### src/rtl/pong_ball_ctrl_if.sv
// Bundle between the pong frame/paddle stages and the ball controller.
// The master drives frame timing, pixel position, paddle and serve; the slave returns ball state.
interface pong_ball_ctrl_if;
    logic        frame_end_i;
    logic [10:0] hcount_i;
    logic [10:0] vcount_i;
    logic [10:0] pad_y_i;
    logic        serve_i;
    logic [10:0] ball_x_o;
    logic [10:0] ball_y_o;
    logic        ball_on_o;
    logic        hit_o;
    logic        miss_o;
    logic        playing_o;

    modport master (
        output frame_end_i, hcount_i, vcount_i, pad_y_i, serve_i,
        input  ball_x_o, ball_y_o, ball_on_o, hit_o, miss_o, playing_o
    );

    modport slave (
        input  frame_end_i, hcount_i, vcount_i, pad_y_i, serve_i,
        output ball_x_o, ball_y_o, ball_on_o, hit_o, miss_o, playing_o
    );
endinterface

### src/rtl/pong_ball_ctrl.sv
// Ball motion and serve/miss sequencing for pong; steps once per frame_end and
// produces a one-cycle-latency ball_on overlay from the running pixel counters.
module pong_ball_ctrl #(
    parameter int HMAX        = 640,
    parameter int VMAX        = 480,
    parameter int BALL_SIZE   = 8,
    parameter int BALL_V      = 2,
    parameter int PAD_X       = 600,
    parameter int PAD_H       = 72,
    parameter int SERVE_DELAY = 60
) (
    input logic             clk,
    input logic             reset,
    pong_ball_ctrl_if.slave bus
);
    typedef enum logic [1:0] {IDLE, PLAY, MISS} state_t;

    localparam int              CW       = (SERVE_DELAY > 1) ? $clog2(SERVE_DELAY) : 1;
    localparam logic [CW-1:0]   CNT_LAST = CW'(SERVE_DELAY - 1);
    localparam logic [10:0]     CENTER_X = 11'((HMAX - BALL_SIZE) / 2);
    localparam logic [10:0]     CENTER_Y = 11'((VMAX - BALL_SIZE) / 2);
    localparam logic [10:0]     STEP     = 11'(BALL_V);
    localparam logic [10:0]     X_PAD    = 11'(PAD_X - BALL_SIZE);
    localparam logic [10:0]     Y_BOTTOM = 11'(VMAX - BALL_SIZE);
    localparam logic [11:0]     SIZE12   = 12'(BALL_SIZE);
    localparam logic [11:0]     STEP12   = 12'(BALL_V);
    localparam logic [11:0]     HMAX12   = 12'(HMAX);
    localparam logic [11:0]     VMAX12   = 12'(VMAX);
    localparam logic [11:0]     PADX12   = 12'(PAD_X);
    localparam logic [11:0]     PADH12   = 12'(PAD_H);

    state_t        state_q, state_d;
    logic [10:0]   x_q, x_d, y_q, y_d;
    logic          dx_right_q, dx_right_d, dy_down_q, dy_down_d;
    logic [CW-1:0] cnt_q, cnt_d;
    logic          hit_q, hit_d, miss_q, miss_d;
    logic          on_q, on_d, playing_q, playing_d;

    logic [11:0] bx, by, pady12, hc12, vc12;
    logic        pad_overlap;

    assign bx          = {1'b0, x_q};
    assign by          = {1'b0, y_q};
    assign pady12      = {1'b0, bus.pad_y_i};
    assign hc12        = {1'b0, bus.hcount_i};
    assign vc12        = {1'b0, bus.vcount_i};
    assign pad_overlap = (by + SIZE12 > pady12) && (by < pady12 + PADH12);

    always_ff @(posedge clk) begin
        if (reset) begin
            state_q    <= IDLE;
            x_q        <= CENTER_X;
            y_q        <= CENTER_Y;
            dx_right_q <= 1'b1;
            dy_down_q  <= 1'b1;
            cnt_q      <= '0;
            hit_q      <= 1'b0;
            miss_q     <= 1'b0;
            on_q       <= 1'b0;
            playing_q  <= 1'b0;
        end else begin
            state_q    <= state_d;
            x_q        <= x_d;
            y_q        <= y_d;
            dx_right_q <= dx_right_d;
            dy_down_q  <= dy_down_d;
            cnt_q      <= cnt_d;
            hit_q      <= hit_d;
            miss_q     <= miss_d;
            on_q       <= on_d;
            playing_q  <= playing_d;
        end
    end

    always_comb begin
        state_d    = state_q;
        x_d        = x_q;
        y_d        = y_q;
        dx_right_d = dx_right_q;
        dy_down_d  = dy_down_q;
        cnt_d      = cnt_q;
        hit_d      = 1'b0;
        miss_d     = 1'b0;

        case (state_q)
            IDLE: begin
                x_d = CENTER_X;
                y_d = CENTER_Y;
                if (bus.serve_i) state_d = PLAY;
            end
            PLAY: begin
                if (bus.frame_end_i) begin
                    if (!dy_down_q && by < STEP12) begin
                        y_d       = '0;
                        dy_down_d = 1'b1;
                    end else if (dy_down_q && (by + SIZE12 + STEP12 > VMAX12)) begin
                        y_d       = Y_BOTTOM;
                        dy_down_d = 1'b0;
                    end else begin
                        y_d = dy_down_q ? y_q + STEP : y_q - STEP;
                    end

                    // The paddle face is checked before the far wall so a ball grazing it bounces.
                    if (!dx_right_q && bx < STEP12) begin
                        x_d        = '0;
                        dx_right_d = 1'b1;
                    end else if (dx_right_q && (bx + SIZE12 + STEP12 > PADX12) &&
                                 (bx + SIZE12 <= PADX12) && pad_overlap) begin
                        x_d        = X_PAD;
                        dx_right_d = 1'b0;
                        hit_d      = 1'b1;
                    end else if (dx_right_q && (bx + SIZE12 + STEP12 > HMAX12)) begin
                        miss_d  = 1'b1;
                        state_d = MISS;
                    end else begin
                        x_d = dx_right_q ? x_q + STEP : x_q - STEP;
                    end
                end
            end
            MISS: begin
                if (bus.frame_end_i) begin
                    if (cnt_q == CNT_LAST) begin
                        state_d    = IDLE;
                        x_d        = CENTER_X;
                        y_d        = CENTER_Y;
                        dx_right_d = 1'b1;
                        dy_down_d  = ~dy_down_q;
                        cnt_d      = '0;
                    end else begin
                        cnt_d = cnt_q + 1'b1;
                    end
                end
            end
            default: state_d = IDLE;
        endcase
    end

    assign on_d      = (hc12 >= bx) && (hc12 < bx + SIZE12) &&
                       (vc12 >= by) && (vc12 < by + SIZE12);
    assign playing_d = (state_d == PLAY);

    assign bus.ball_x_o  = x_q;
    assign bus.ball_y_o  = y_q;
    assign bus.ball_on_o = on_q;
    assign bus.hit_o     = hit_q;
    assign bus.miss_o    = miss_q;
    assign bus.playing_o = playing_q;
endmodule
### src/flat_wrapper.sv
// flat-port wrapper written by rule: the top's interface ports become plain ports
module pong_ball_ctrl_flat 
#(
    parameter int HMAX        = 640,
    parameter int VMAX        = 480,
    parameter int BALL_SIZE   = 8,
    parameter int BALL_V      = 2,
    parameter int PAD_X       = 600,
    parameter int PAD_H       = 72,
    parameter int SERVE_DELAY = 60
)
  (clk, reset, bus_frame_end_i, bus_hcount_i, bus_vcount_i, bus_pad_y_i, bus_serve_i, bus_ball_x_o, bus_ball_y_o, bus_ball_on_o, bus_hit_o, bus_miss_o, bus_playing_o);
  pong_ball_ctrl_if bus_i ();
  input logic clk;
  input logic reset;
  input wire logic [$bits(bus_i.frame_end_i)-1:0] bus_frame_end_i;
  input wire logic [$bits(bus_i.hcount_i)-1:0] bus_hcount_i;
  input wire logic [$bits(bus_i.vcount_i)-1:0] bus_vcount_i;
  input wire logic [$bits(bus_i.pad_y_i)-1:0] bus_pad_y_i;
  input wire logic [$bits(bus_i.serve_i)-1:0] bus_serve_i;
  output wire logic [$bits(bus_i.ball_x_o)-1:0] bus_ball_x_o;
  output wire logic [$bits(bus_i.ball_y_o)-1:0] bus_ball_y_o;
  output wire logic [$bits(bus_i.ball_on_o)-1:0] bus_ball_on_o;
  output wire logic [$bits(bus_i.hit_o)-1:0] bus_hit_o;
  output wire logic [$bits(bus_i.miss_o)-1:0] bus_miss_o;
  output wire logic [$bits(bus_i.playing_o)-1:0] bus_playing_o;
  assign bus_i.frame_end_i = bus_frame_end_i;
  assign bus_i.hcount_i = bus_hcount_i;
  assign bus_i.vcount_i = bus_vcount_i;
  assign bus_i.pad_y_i = bus_pad_y_i;
  assign bus_i.serve_i = bus_serve_i;
  assign bus_ball_x_o = bus_i.ball_x_o;
  assign bus_ball_y_o = bus_i.ball_y_o;
  assign bus_ball_on_o = bus_i.ball_on_o;
  assign bus_hit_o = bus_i.hit_o;
  assign bus_miss_o = bus_i.miss_o;
  assign bus_playing_o = bus_i.playing_o;
  pong_ball_ctrl #(.HMAX(HMAX), .VMAX(VMAX), .BALL_SIZE(BALL_SIZE), .BALL_V(BALL_V), .PAD_X(PAD_X), .PAD_H(PAD_H), .SERVE_DELAY(SERVE_DELAY)) u_core (.clk(clk), .reset(reset), .bus(bus_i));
endmodule
### config.mk
export PLATFORM = asap7
export DESIGN_NAME = pong_ball_ctrl_flat
export DESIGN_NICKNAME = d
export VERILOG_FILES = /design/src/rtl/pong_ball_ctrl_if.sv /design/src/rtl/pong_ball_ctrl.sv /design/src/flat_wrapper.sv
export SDC_FILE = /design/constraint.sdc
export NUM_CORES = 1
export LEC_CHECK = 0
export ABC_AREA = 1
export BUFFER_PORTS_ARGS = -buffer_cell BUFx2_ASAP7_75t_R
export CORE_UTILIZATION = 60
export CORNER = WC
export DETAILED_ROUTE_END_ITERATION = 10
export PLACE_DENSITY = 0.86
export SETUP_SLACK_MARGIN = 50.0
export SYNTH_ARGS = -nofsm -noshare
export SYNTH_HDL_FRONTEND = slang
export SYNTH_SLANG_ARGS = --single-unit
### constraint.sdc
# times in ps, capacitances in fF
create_clock -name clk -period 712 [get_ports clk]
set_input_delay 0 -clock clk [delete_from_list [all_inputs] [get_ports clk]]
set_output_delay 0 -clock clk [all_outputs]
set_load 5 [all_outputs]
# Word level (Yosys, flattened, before mapping)
# Index checks and enable logic that the tools add are counted.
[totals] out_inout_bits=26 wordCells=106 ff_bits=36
[op_classes] bitwise_logic=3 n_eq_ne=10 magnitude_cmp=12 muxes=38 reduce_logical=23 add_sub_neg=10
[ops] op="2-to-1 mux 11 bit" count=13
[ops] op="one-hot mux 11 bit (3 select lines)" count=2
[ops] op="less-than comparator 11 x 12 -> 1 bit" count=3
[ops] op="adder 11 x 4 -> 12 bit (second input constant)" count=2
[ops] op="adder 12 x 2 -> 12 bit (second input constant)" count=2
[ops] op="greater-than comparator 12 x 10 -> 1 bit (second input constant)" count=2
[ops] op="adder 11 x 2 -> 11 bit (second input constant)" count=2
[ops] op=">= comparator 11 bit" count=2
[ops] op="less-than comparator 11 x 2 -> 1 bit (second input constant)" count=2
[ops] op="subtractor 11 x 2 -> 11 bit (second input constant)" count=2
[ops] op="AND reduction 5 bit" count=3
[ops] op="2-to-1 mux 2 bit" count=7
[ops] op="adder 11 x 7 -> 12 bit (second input constant)" count=1
[ops] op="greater-than comparator 12 x 11 -> 1 bit" count=1
[ops] op="greater-than comparator 12 x 9 -> 1 bit (second input constant)" count=1
[ops] op="less-or-equal comparator 12 x 10 -> 1 bit (second input constant)" count=1
[ops] op="2-to-1 mux 1 bit" count=12
[ops] op="logical AND 1 bit" count=11
[ops] op="adder 6 x 1 -> 6 bit (second input constant)" count=1
[ops] op="equality test 6 bit (second input constant)" count=1
[ops] op="2-to-1 mux 6 bit" count=1
[ops] op="inequality test 3 x 1 -> 1 bit (second input constant)" count=2
[ops] op="one-hot mux 2 bit (3 select lines)" count=1
[ops] op="OR reduction 5 bit" count=1
[ops] op="other kinds (14)" count=20

# Longest topological paths before layout
# Gate-level depths: netlist of run 1.
[logic_depth] depth_word=11 mapped_depth=16 ltp_nobuf=15

# Worst setup path after synthesis of run 1
# OpenSTA, ideal clock, no wires.
[synth_timing] path_type="reg-to-reg" start="register u_core.y_q[4], in the netlist u_core.bus.ball_y_o[4]" end="register u_core.x_q[10], in the netlist u_core.bus.ball_x_o[10]" path_stages_with_launch=15 setup_slack_ps=102.4 t_arrival_ps=599.5 cell_sequence="DFFHQNx1 BUFx4f NOR3x2 NAND2x1 NOR2x2 FAx1 AOI21x1 OAI21x1 NOR2x1 AOI21x1 NAND2x1 NAND2x1 OAI21x1 AO21x2 NOR2x2"
[synth_between] elab_chain_len=8 word_cells_on_any_way=11 cone_classes="add/sub (1); order compare (2); eq/ne (1); mux (4); reduce/logical (3)"
[synth_lines] element="start: declaration" line="pong_ball_ctrl.sv:33" text="logic [10:0] x_q, x_d, y_q, y_d;"
[synth_lines] element="start signal: assignment" line="pong_ball_ctrl.sv:64" text="y_q <= y_d;"
[synth_lines] element="adder 11 x 4 -> 12 bit" line="pong_ball_ctrl.sv:47" text="assign pad_overlap = (by + SIZE12 > pady12) && (by < pady12 + PADH12);"
[synth_lines] element="greater-than comparator 12 x 11 -> 1 bit" line="pong_ball_ctrl.sv:47"
[synth_lines] element="logical AND 1 bit *" line="pong_ball_ctrl.sv:47"
[synth_lines] element="logical AND 1 bit *" line="pong_ball_ctrl.sv:108" text="(bx + SIZE12 <= PADX12) && pad_overlap) begin"
[synth_lines] element="2-to-1 mux 11 bit" line="pong_ball_ctrl.sv:107" text="end else if (dx_right_q && (bx + SIZE12 + STEP12 > PADX12) &&"
[synth_lines] element="2-to-1 mux 11 bit" line="pong_ball_ctrl.sv:104" text="if (!dx_right_q && bx < STEP12) begin"
[synth_lines] element="2-to-1 mux 11 bit" line="pong_ball_ctrl.sv:92" text="if (bus.frame_end_i) begin"
[synth_lines] element="one-hot mux 11 bit (3 select lines)" line="pong_ball_ctrl.sv:85" text="case (state_q)"
[synth_lines] element="end signal: assignment" line="pong_ball_ctrl.sv:52" text="x_q <= CENTER_X;"
[synth_lines] element="end signal: assignment" line="pong_ball_ctrl.sv:63" text="x_q <= x_d;"
[synth_lines] element="end: declaration" line="pong_ball_ctrl.sv:33"
# Every way passes the cells marked *; elsewhere a longest branch is shown, timed or not. The select of a mux whose other input is x is not followed.
# A chain may end at the register's enable or synchronous reset.

# Worst setup path after layout of run 1
[layout_timing] start="register u_core.x_q[4], in the netlist u_core.bus.ball_x_o[4]" end="register u_core.x_q[1], in the netlist u_core.bus.ball_x_o[1]"
[layout_between] elab_chain_len=10 word_cells_on_any_way=17 cone_classes="add/sub (2); order compare (4); eq/ne (1); mux (4); reduce/logical (6)"
[layout_lines] element="adder 11 x 4 -> 12 bit" line="pong_ball_ctrl.sv:107, pong_ball_ctrl.sv:108, pong_ball_ctrl.sv:112"
[layout_lines] element="adder 12 x 2 -> 12 bit" line="pong_ball_ctrl.sv:107, pong_ball_ctrl.sv:112"
[layout_lines] element="greater-than comparator 12 x 10 -> 1 bit" line="pong_ball_ctrl.sv:107"
[layout_lines] element="logical AND 1 bit (2 in a row)" line="pong_ball_ctrl.sv:107"
[layout_lines] element="logical AND 1 bit" line="pong_ball_ctrl.sv:108"
[layout_lines] element="2-to-1 mux 11 bit" line="pong_ball_ctrl.sv:107"
[layout_lines] element="2-to-1 mux 11 bit" line="pong_ball_ctrl.sv:104"
[layout_lines] element="2-to-1 mux 11 bit" line="pong_ball_ctrl.sv:92"
[layout_lines] element="one-hot mux 11 bit (3 select lines)" line="pong_ball_ctrl.sv:85"
# Several ways; a longest one is shown, not always the timed one. The select of a mux whose other input is x is not followed.

==> run_results.csv, run 1 <==
group,metric,value,unit
sta,report.final.slew_viol_count,0,
place,hpwl,1.06,mm
global_routing,busiest_layer,"M2",
sta,finalHoldViolCount,0,
clock_network,tritoncts,"done",
worst_setup_path,path_common_cell,"NOR2x2",
logic_synthesis,ys_ff_latch,33,
routing,wl_per_cell,1.75,um
global_routing,grt_pass1_vias,4698,
clock_network,clock-root-buffer,"BUFx2",
clock_network,cts_sinks,33,
routing,via_per_inst,6.97,
global_routing,track_usage,0.103,
run,drv_cap,0,
layout,drive_gt1_frac,0.354,
worst_setup_path,worstPathCellList,"NOR3x2 -> INVx2 -> OR2x6 -> NOR2x2 -> INVx3 -> NAND2x2 -> INVx2 -> AO21x2 -> NAND3x2 -> AOI21x1 -> NOR2x2 -> INVx4 -> AO21x2 -> NOR2x2",
sta,max_slew_margin,0.525,
logic_synthesis,synth_area,63.8,sq um
global_routing,grt_max_degree,18,
routing,vias,5042,
global_routing,grt-ovfl-total,0,
worst_setup_path,crit-reg2reg-launch,"u_core.bus.ball_x_o[4]",
worst_setup_path,critPathTopFamily,"simple AND/OR/NAND/NOR gates",
clock_network,clkLatencyLatePin,78,ps
pwr,power.density,2050,nW/um^2
floorplan,core_area,102,sq um
worst_setup_path,cp-start-kind,"register",
global_routing,grt_pass1_wl,2.08,mm
layout,finalNetCount,686,
place,io_buffers,58,
hold_path,worstHoldStart,"reset",
layout,fin_area,70.9,sq um
logic_synthesis,ys_seq_area_frac,0.151,
global_routing,use_m4,0.0190,
routing,drtIter0Drc,95,
worst_setup_path,path_buf_inv,4,
routing,ant_nets,0,
place,dp_cells,695,
worst_setup_path,slowest_stage,"DFFHQNx2",
logic_synthesis,synth_largest_area_cell,"DFFHQNx1",
worst_setup_path,startpoint,"u_core.bus.ball_x_o[4]",
clock_network,cts_buffers,5,
logic_synthesis,yosys_warnings,1,
status,status,"finished, final reports clean",
floorplan,die_y,12.3,um
layout,n_antenna_cell,0,
place,globalplace.congestion,0.559,
floorplan,row_count,37,
sta,setup_viol,0,
global_routing,grt_util_m3,0.217,
floorplan,initial_core_util,0.623,
logic_synthesis,synth.distinct_cells,47,
worst_setup_path,arrival,709,ps
pwr,leakage,893,nW
sta,tightest_slew,152,ps
sta,fin_crit,652,ps
place,placed_cell_area,68.1,sq um
worst_setup_path,path_class,"reg -> reg",
global_routing,grt_util_m2,0.241,
layout,area_growth,11.2,%
layout,fin_cells,723,
logic_synthesis,synth_area_leaders,"DFFHQNx1 (15%), NOR2x1 (8.4%), XOR2x2 (8.3%)",
worst_setup_path,cpPeakStageDelay,131,ps
routing,drcViolationCount,0,
routing,drtPass1Iterations,4,
floorplan,dieArea,152,sq um
sta,rsz0062_at_grt,"false",
pwr,ir_worst_vdd,0.000986,V
worst_setup_path,path_max_fanout,13,
floorplan,ios,63,
routing,wirelength,1.27,mm
clock_network,htree_levels,2,
worst_setup_path,cp.required,769,ps
hold_path,hold_class,"in -> reg",
clock_network,clock_path_buffers,2,
sta,worst_slack,59.8,ps
sta,skew,7.40,ps
logic_synthesis,synthCells,581,
floorplan,die_x,12.3,um
sta,fmax,1530,MHz
place,post-place-ws,60.9,ps
sta,layout_worst_path_cycle_share,0.916,
clock_network,clkSlewWorstSetupHoldPaths,53,ps
logic_synthesis,yosysTopAreaCellShare,0.151,
worst_setup_path,worst_setup_path_end_kind,"register",
sta,setup_tns,0,ps
logic_synthesis,avgSynthCellArea,0.110,sq um
## layout make-up
type / count / area (sq um)
clock buffer: 8 / 1.21
sequential: 33 / 9.67
multi-input combinational: 424 / 46.9
tap: 74 / 2.16
inverter: 94 / 4.43
tie: 2 / 0.0875
fill: 533 / 31.6
timing repair buffer: 88 / 6.52
## cells by family after synthesis
| kind of cell | after synthesis | share of synthesized area |
|---|---|---|
| flops | 33 | 0.151 |
| fa+ha+maj | 7 | 0.0155 |
| simple gates | 221 | 0.351 |
| buf+inv | 123 | 0.115 |
| other cells | 1 | 0.000685 |
| compound gates | 161 | 0.279 |
| xor+xnor | 35 | 0.0882 |
## Yosys cell counts (all sizes together)
library cell	n
OA211	3
TIELO	1
INV	94
AOI211	2
OA22	3
OR2	3
AO22	4
OA21	19
NAND3	18
XOR2	34
AOI21	36
AND4	3
NOR3	5
DFFHQN	33
BUF	29
FA	1
AOI22	4
AND5	2
XNOR2	1
AO32	1
NOR2	69
MAJ	6
OR4	2
AND2	28
OAI21	39
AO21	44
OAI22	2
AND3	26
NAND2	60
OR3	5
AO221	4
## placed cells by master (no fill, tap or decap), types with 3 or more instances in the layout
| cell type | count |
|---|---|
| AND2x2 | 28 |
| AND3x1 | 25 |
| AND4x1 | 3 |
| AO21x1 | 42 |
| AO221x1 | 4 |
| AO22x1 | 4 |
| AOI21x1 | 36 |
| AOI22x1 | 4 |
| BUFx2 | 90 |
| DFFHQNx1 | 30 |
| DFFHQNx2 | 3 |
| INVx1 | 79 |
| INVx2 | 11 |
| MAJx2 | 6 |
| NAND2x1 | 55 |
| NAND2x2 | 5 |
| NAND3x1 | 17 |
| NOR2x1 | 60 |
| NOR2x2 | 9 |
| NOR3x1 | 3 |
| OA211x2 | 3 |
| OA21x2 | 19 |
| OA22x2 | 3 |
| OAI21x1 | 39 |
| OR3x1 | 5 |
| XOR2x2 | 33 |
## per-layer routing
metal,part of all wire,wire [um]
M7,0,0
M6,0,0
M5,0.026,33
M4,0.11,143
M3,0.50,635
M2,0.36,456
## sequential cells by signal, indices dropped and copies added (netlist names)
name / count
u_core.bus.ball_on_o: 1
u_core.bus.ball_x_o: 10
u_core.bus.ball_y_o: 10
u_core.bus.hit_o: 1
u_core.bus.miss_o: 1
u_core.cnt_q: 6
u_core.dx_right_q: 1
u_core.dy_down_q: 1
u_core.state_q: 2
## final timing paths
kind | slack, ps | depth (start not counted) | endpoint
worst min register to register | 96 | 1 | u_core.bus.ball_x_o[5]
worst min-delay path | 7 | 3 | u_core.bus.ball_x_o[6]
worst max register to register | 60 | 14 | u_core.bus.ball_x_o[1]
worst max-delay path | 60 | 14 | u_core.bus.ball_x_o[1]
## through the flow
stage          power [W]  hold WS, ps  utilization
2_1_floorplan  0.0000960         31.7            -
3_3_place_gp    0.000103         64.7        0.664
3_5_place_dp    0.000104         66.9        0.664
4_1_cts         0.000144         5.37        0.682
5_1_grt         0.000149         8.49        0.692
6_report        0.000145         6.56        0.692
## worst min-delay path, delay by kind of cell
family          cells  cell delay [ps]
buf+inv             2               83
compound gates      1               26
## report_power, final
part | total [W] | internal, W | switching [W]
clock network | 0.0000415 | 0.0000258 | 0.0000156
registers | 0.0000470 | 0.0000448 | 0.00000208
logic | 0.0000567 | 0.0000244 | 0.0000315
total | 0.000145 | 0.0000950 | 0.0000492
## repair_timing
action,4_1_cts,5_1_grt
resized for setup,1,5
setup buffers,0,12
hold buffers,8,0
cloned,0,0
pin swaps,0,2
setup endpoints to repair,1,10
endpoints found under the hold margin,11,0
No activity file was read; power rests on OpenSTA's default activity.
==> run 2, diff against run 1 <==
ABC_AREA = 0   (was 1)
CORE_UTILIZATION = 59   (was 60)
PLACE_DENSITY = 0.85   (was 0.86)
==> run_results.csv, run 2 <==
group,metric,value,unit
logic_synthesis,ys_ff_latch,33,
global_routing,grt-ovfl-total,0,
logic_synthesis,synth_area_leaders,"DFFHQNx1 (17%), AO21x1 (7.6%), OA21x2 (6.4%)",
logic_synthesis,synth-compound-area-share,0.323,
hold_path,worstHoldStart,"reset",
routing,ant_nets,0,
worst_setup_path,timing.rr.end,"u_core.bus.hit_o",
global_routing,grt_pass1_vias,4406,
pwr,pwr-share-comb,0.352,
routing,via_per_inst,7.58,
hold_path,whs_path_depth,3,
layout,fill_cells,538,
logic_synthesis,synthFlopType,"DFFHQNx1",
routing,wl_per_cell,1.83,um
floorplan,initial_core_util,0.603,
worst_setup_path,cp.required,769,ps
logic_synthesis,synth_largest_area_cell,"DFFHQNx1",
pwr,power.density,1740,nW/um^2
worst_setup_path,worst_setup_path_end_kind,"register",
global_routing,busiest_layer,"M2",
logic_synthesis,ys_seq_area_frac,0.167,
layout,drive_gt1_frac,0.444,
sta,layout_worst_path_cycle_share,0.898,
worst_setup_path,crit-reg2reg-launch,"u_core.bus.ball_x_o[3]",
global_routing,grt_util_m3,0.206,
floorplan,ios,63,
routing,drcViolationCount,0,
sta,worst_slack,72.3,ps
run,drv_cap,0,
sta,fmax,1560,MHz
worst_setup_path,cp-start-kind,"register",
logic_synthesis,avgSynthCellArea,0.112,sq um
global_routing,use_m4,0.0234,
floorplan,row_count,36,
floorplan,dieArea,141,sq um
global_routing,track_usage,0.102,
sta,setup_tns,0,ps
clock_network,cts_buffers,5,
logic_synthesis,synth_comb_area_leader,"compound AO/OA/AOI/OAI gates",
routing,wirelength,1.16,mm
clock_network,clock_path_buffers,2,
layout,multi_input_area,42.3,sq um
worst_setup_path,path_max_fanout,11,
sta,fin_crit,640,ps
worst_setup_path,r2r_setup_slack,72,ps
hold_path,hold_class,"in -> reg",
global_routing,grt_pass1_wl,1.91,mm
floorplan,die_x,11.9,um
hold_path,min_to,"u_core.bus.ball_y_o[8]",
place,io_buffers,58,
clock_network,tritoncts,"done",
place,hpwl,923,um
floorplan,core_area,95.5,sq um
pwr,power.internal,0.0000739,W
logic_synthesis,synth.most_common_cell,"AO21x1",
logic_synthesis,synth.distinct_cells,43,
place,post-place-ws,78.2,ps
layout,n_antenna_cell,0,
sta,report.final.slew_viol_count,0,
place,globalplace.congestion,0.559,
sta,max_slew_margin,0.395,
clock_network,clock-root-buffer,"BUFx2",
routing,drtPass1Iterations,4,
clock_network,htree_levels,2,
sta,tightest_slew,194,ps
worst_setup_path,r2r_cells,9,
layout,area_growth,8.81,%
global_routing,grt_util_m2,0.239,
routing,drtIter0Drc,123,
global_routing,grt_max_degree,19,
sta,rsz0062_at_grt,"false",
logic_synthesis,async_flop_share,0,
pwr,seqPwrFrac,0.417,
layout,finalNetCount,597,
pwr,ir_worst_vdd,0.000675,V
sta,skew,8.14,ps
logic_synthesis,yosysTopAreaCellShare,0.167,
pwr,leakage,826,nW
pwr,power,0.000109,W
floorplan,die_y,11.9,um
layout,final_common_cell,"BUFx2",
logic_synthesis,yosys_warnings,1,
layout,final-seq-area,9.62,sq um
clock_network,clkLatencyLatePin,79,ps
worst_setup_path,arrival,696,ps
clock_network,clkSlewWorstSetupHoldPaths,47,ps
pwr,switchingPower,0.0000343,W
sta,finalHoldViolCount,0,
layout,final_cell_mix,"BUFx2 (86), AO21x1 (50), INVx1 (45), OA21x2 (36), DFFHQNx1 (33)",
logic_synthesis,synthSimpleGateAreaFrac,0.279,
worst_setup_path,path_class,"reg -> reg",
pwr,sw_frac_of_total,0.314,
status,status,"finished, final reports clean",
logic_synthesis,synth_area,57.6,sq um
logic_synthesis,synthCells,515,
clock_network,cts_sinks,33,
logic_synthesis,synthAdderAreaFrac,0.0423,
routing,vias,4783,
logic_synthesis,synthTopCellsByCount,"AO21x1 (50), INVx1 (45), BUFx2 (36), OA21x2 (36), DFFHQNx1 (33)",
pwr,clkPwrFrac,0.231,
sta,setup_viol,0,
logic_synthesis,synth-xor-area-share,0.0893,
## run 2: changes by cell type in the layout (fill, tap and decap cells not counted), moves of 19 or more
cell     previous run  this run
NOR2x1             60        20
NAND2x1            55        25
OR3x1               5        28
XOR2x2             33        11
OAI21x1            39        19
AOI21x1            36        12
XNOR2x2             1        20
INVx1              79        45
## run 2: how the worst max path moves through the flow
stage / endpoint / from / slack, ps
floorplan: u_core.bus.hit_o / u_core.bus.ball_y_o[6] / 81
global placement: u_core.bus.hit_o / u_core.bus.ball_x_o[3] / 85
detailed placement: u_core.bus.hit_o / u_core.bus.ball_y_o[7] / 78
CTS: u_core.bus.hit_o / u_core.bus.ball_y_o[7] / 75
global route: u_core.bus.hit_o / u_core.bus.ball_x_o[3] / 57
finish: u_core.bus.hit_o / u_core.bus.ball_x_o[3] / 72
## run 2: layout make-up
cell class,count,area share
Clock buffer,6,0.00907
Inverter,46,0.0323
Tap cell,72,0.0335
Tie cell,2,0.00140
Clock inverter,1,0.00116
Timing Repair Buffer,81,0.0942
Sequential cell,33,0.154
Multi-Input combinational cell,390,0.675
## run 2: routing by layer
metal / vias up / wire length [um]
M1: 1912 / -
M2: 2532 / 424
M3: 295 / 568
M4: 44 / 121
M5: 0 / 40
M6: 0 / 0
M7: - / 0
## run 2: timing repair
action	CTS	global route
hold buffers	6	0
endpoints found under the hold margin	12	0
gates resized for setup	0	0
setup buffers	0	0
## run 2: cell families (layout without fill, tap and decap cells)
kind of cell,count (synthesis),after routing
AO/OA/AOI/OAI,167,167
buffers and inverters,91,134
XOR/XNOR,32,32
other,1,2
AND/OR/NAND/NOR,173,173
adder cells (fa/ha/maj),18,18
flip-flops,33,33
## run 2: stage by stage
stage | cell area (sq um) | hold slack (ps) | std cells | utilization
finish | 62.7 | 2.75 | 631 | 0.656
detailed placement | 61.6 | 61.8 | 618 | 0.645
global placement | 61.6 | 59.4 | 618 | 0.645
floorplan | 57.6 | 33.9 | 516 | -
global route | 62.7 | 3.79 | 631 | 0.656
CTS | 62.7 | 2.76 | 631 | 0.656
## run 2: power groups by stage
stage           Clock, W  Sequential (W)  Combinational (W)
6_report       0.0000252       0.0000455          0.0000384
2_1_floorplan          0       0.0000464          0.0000325
3_5_place_dp           0       0.0000473          0.0000377
3_3_place_gp           0       0.0000473          0.0000370
4_1_cts        0.0000255       0.0000455          0.0000383
5_1_grt        0.0000267       0.0000456          0.0000400
## run 2: worst max-delay path, stage by stage (launching register included)
cell	delay [ps]
DFFHQNx1	134
INVx1	74
OR5x1	86
AO21x1	36
AND2x2	32
OA211x2	52
OR5x1	71
AO221x1	62
INVx2	20
AND4x2	52
==> run 3, diff against run 2 <==
CELL_PAD_IN_SITES_DETAIL_PLACEMENT = 0   (was not set)
CELL_PAD_IN_SITES_GLOBAL_PLACEMENT = 1   (was not set)
CORE_UTILIZATION = 45   (was 59)
PLACE_DENSITY = 0.84   (was 0.85)
==> run_results.csv, run 3 (synthesis results as in run 2) <==
group,metric,value,unit
status,status,"finished, final reports clean",
layout,finalNetCount,601,
sta,tightest_slew,185,ps
worst_setup_path,r2r_cells,9,
clock_network,htree_levels,2,
sta,setup_tns,0,ps
layout,fill_cells,706,
routing,vias,4872,
floorplan,core_area,125,sq um
sta,max_slew_margin,0.423,
worst_setup_path,cpPeakStageDelay,115,ps
worst_setup_path,path_buf_inv,1,
clock_network,clock_path_buffers,2,
worst_setup_path,path_max_fanout,6,
floorplan,row_count,41,
global_routing,grt_pass1_vias,4609,
sta,finalHoldViolCount,0,
place,hpwl,992,um
floorplan,initial_core_util,0.461,
global_routing,grt-ovfl-total,0,
routing,drtIter0Drc,75,
routing,drtPass1Iterations,4,
hold_path,hold_class,"in -> reg",
clock_network,clkLatencyLatePin,83,ps
layout,fin_area,63.8,sq um
floorplan,ios,63,
worst_setup_path,slowest_stage,"OR5x2",
global_routing,track_usage,0.0856,
sta,skew,7.46,ps
clock_network,cts_setup_buffers,0,
global_routing,grt_max_degree,19,
clock_network,cts_sinks,33,
routing,wirelength,1.26,mm
pwr,ir_worst_vdd,0.00103,V
floorplan,die_y,13.3,um
worst_setup_path,worst_setup_path_end_kind,"register",
worst_setup_path,path_class,"reg -> reg",
worst_setup_path,cp.required,772,ps
worst_setup_path,critPathTopFamily,"simple AND/OR/NAND/NOR gates",
routing,ant_nets,0,
hold_path,whs_path_depth,4,
layout,drive_gt1_frac,0.450,
place,globalplace.congestion,0.544,
sta,fin_crit,642,ps
global_routing,grt_pass1_wl,2.07,mm
routing,drcViolationCount,0,
clock_network,cts_buffers,5,
worst_setup_path,cp_num_cells,9,
sta,rsz0062_at_grt,"false",
pwr,power.density,1940,nW/um^2
clock_network,clkSlewWorstSetupHoldPaths,36,ps
run,drv_cap,0,
layout,n_antenna_cell,0,
worst_setup_path,cp-start-kind,"register",
layout,area_growth,10.7,%
sta,report.final.slew_viol_count,0,
worst_setup_path,r2r_setup_slack,70,ps
layout,final_common_cell,"BUFx2",
floorplan,dieArea,177,sq um
sta,fmax,1560,MHz
worst_setup_path,worstPathCellList,"OR5x2 -> NOR3x2 -> FAx1 -> NOR2x1 -> AND4x1 -> OR5x1 -> AO221x1 -> INVx2 -> AND4x2",
worst_setup_path,arrival,703,ps
pwr,leakage,844,nW
floorplan,die_x,13.3,um
layout,final_cell_mix,"BUFx2 (85), AO21x1 (50), INVx1 (45), OA21x2 (36), DFFHQNx1 (33)",
place,placed_cell_area,62.2,sq um
clock_network,clock-root-buffer,"BUFx4",
routing,wl_per_cell,1.95,um
sta,setup_viol,0,
clock_network,tritoncts,"done",
place,io_buffers,58,
routing,via_per_inst,7.54,
sta,layout_worst_path_cycle_share,0.902,
## run 3: cell types whose count changed in the layout (fill, tap and decap cells not counted)
cell	before	now
BUFx10	1	0
BUFx2	86	85
BUFx24	0	1
BUFx4	0	5
INVx5	0	1
OR5x1	5	4
OR5x2	0	1
## run 3: final timing paths
kind | start | endpoint
max | u_core.bus.ball_y_o[7] | u_core.bus.hit_o
min | bus_vcount_i[7] | u_core.bus.ball_on_o
max reg2reg | u_core.bus.ball_y_o[7] | u_core.bus.hit_o
min reg2reg | u_core.cnt_q[0] | u_core.cnt_q[0]
## run 3: cell type report
cell class / instances / area, sq um / area share
timing repair buffer: 85 / 6.20 / 0.0972
tie: 2 / 0.0875 / 0.00137
clock buffer: 6 / 0.948 / 0.0149
sequential: 33 / 9.62 / 0.151
inverter: 46 / 2.03 / 0.0318
clock inverter: 2 / 0.175 / 0.00274
tap: 82 / 2.39 / 0.0375
multi-input combinational: 390 / 42.3 / 0.664
## run 3: timing repair
| item | CTS | global route |
|---|---|---|
| setup endpoints to repair | 0 | 1 |
| hold endpoints to repair | 8 | 0 |
| gates resized for setup | 0 | 1 |
| hold buffers | 6 | 0 |
## run 3: worst min-delay path: cells and delay by family
kind	cells	cell delay [ps]
AOI/OAI and AO/OA	2	46
and+or+nand+nor	1	33
buffers and inverters	1	27
## run 3: where the power goes
part	leakage [nW]	switching, W	total (W)	internal [W]
combinational	729	0.0000186	0.0000387	0.0000194
clock	21.0	0.0000174	0.0000395	0.0000221
sequential	93.5	0.00000117	0.0000454	0.0000441
## run 3: layer usage
layer  global-route usage  vias to the layer above  wire length [um]
M1                      -                     1920                 -
M2                  0.200                     2653               495
M3                  0.180                      257               634
M4                 0.0150                       42                95
M5                 0.0197                        0                36
M6                      0                        0                 0
M7                      0                        -                 0
## run 3: per-stage QoR
step	std cells	total power, W	util	worst slack [ps]	hold slack [ps]
3_3_place_gp	632	0.0000849	0.498	86.1	59.8
3_5_place_dp	632	0.0000853	0.498	72.1	60.7
2_1_floorplan	516	0.0000789	-	80.6	33.9
5_1_grt	646	0.000127	0.510	51.2	2.83
6_report	646	0.000124	0.510	69.5	1.85
4_1_cts	646	0.000124	0.510	68.8	0.800
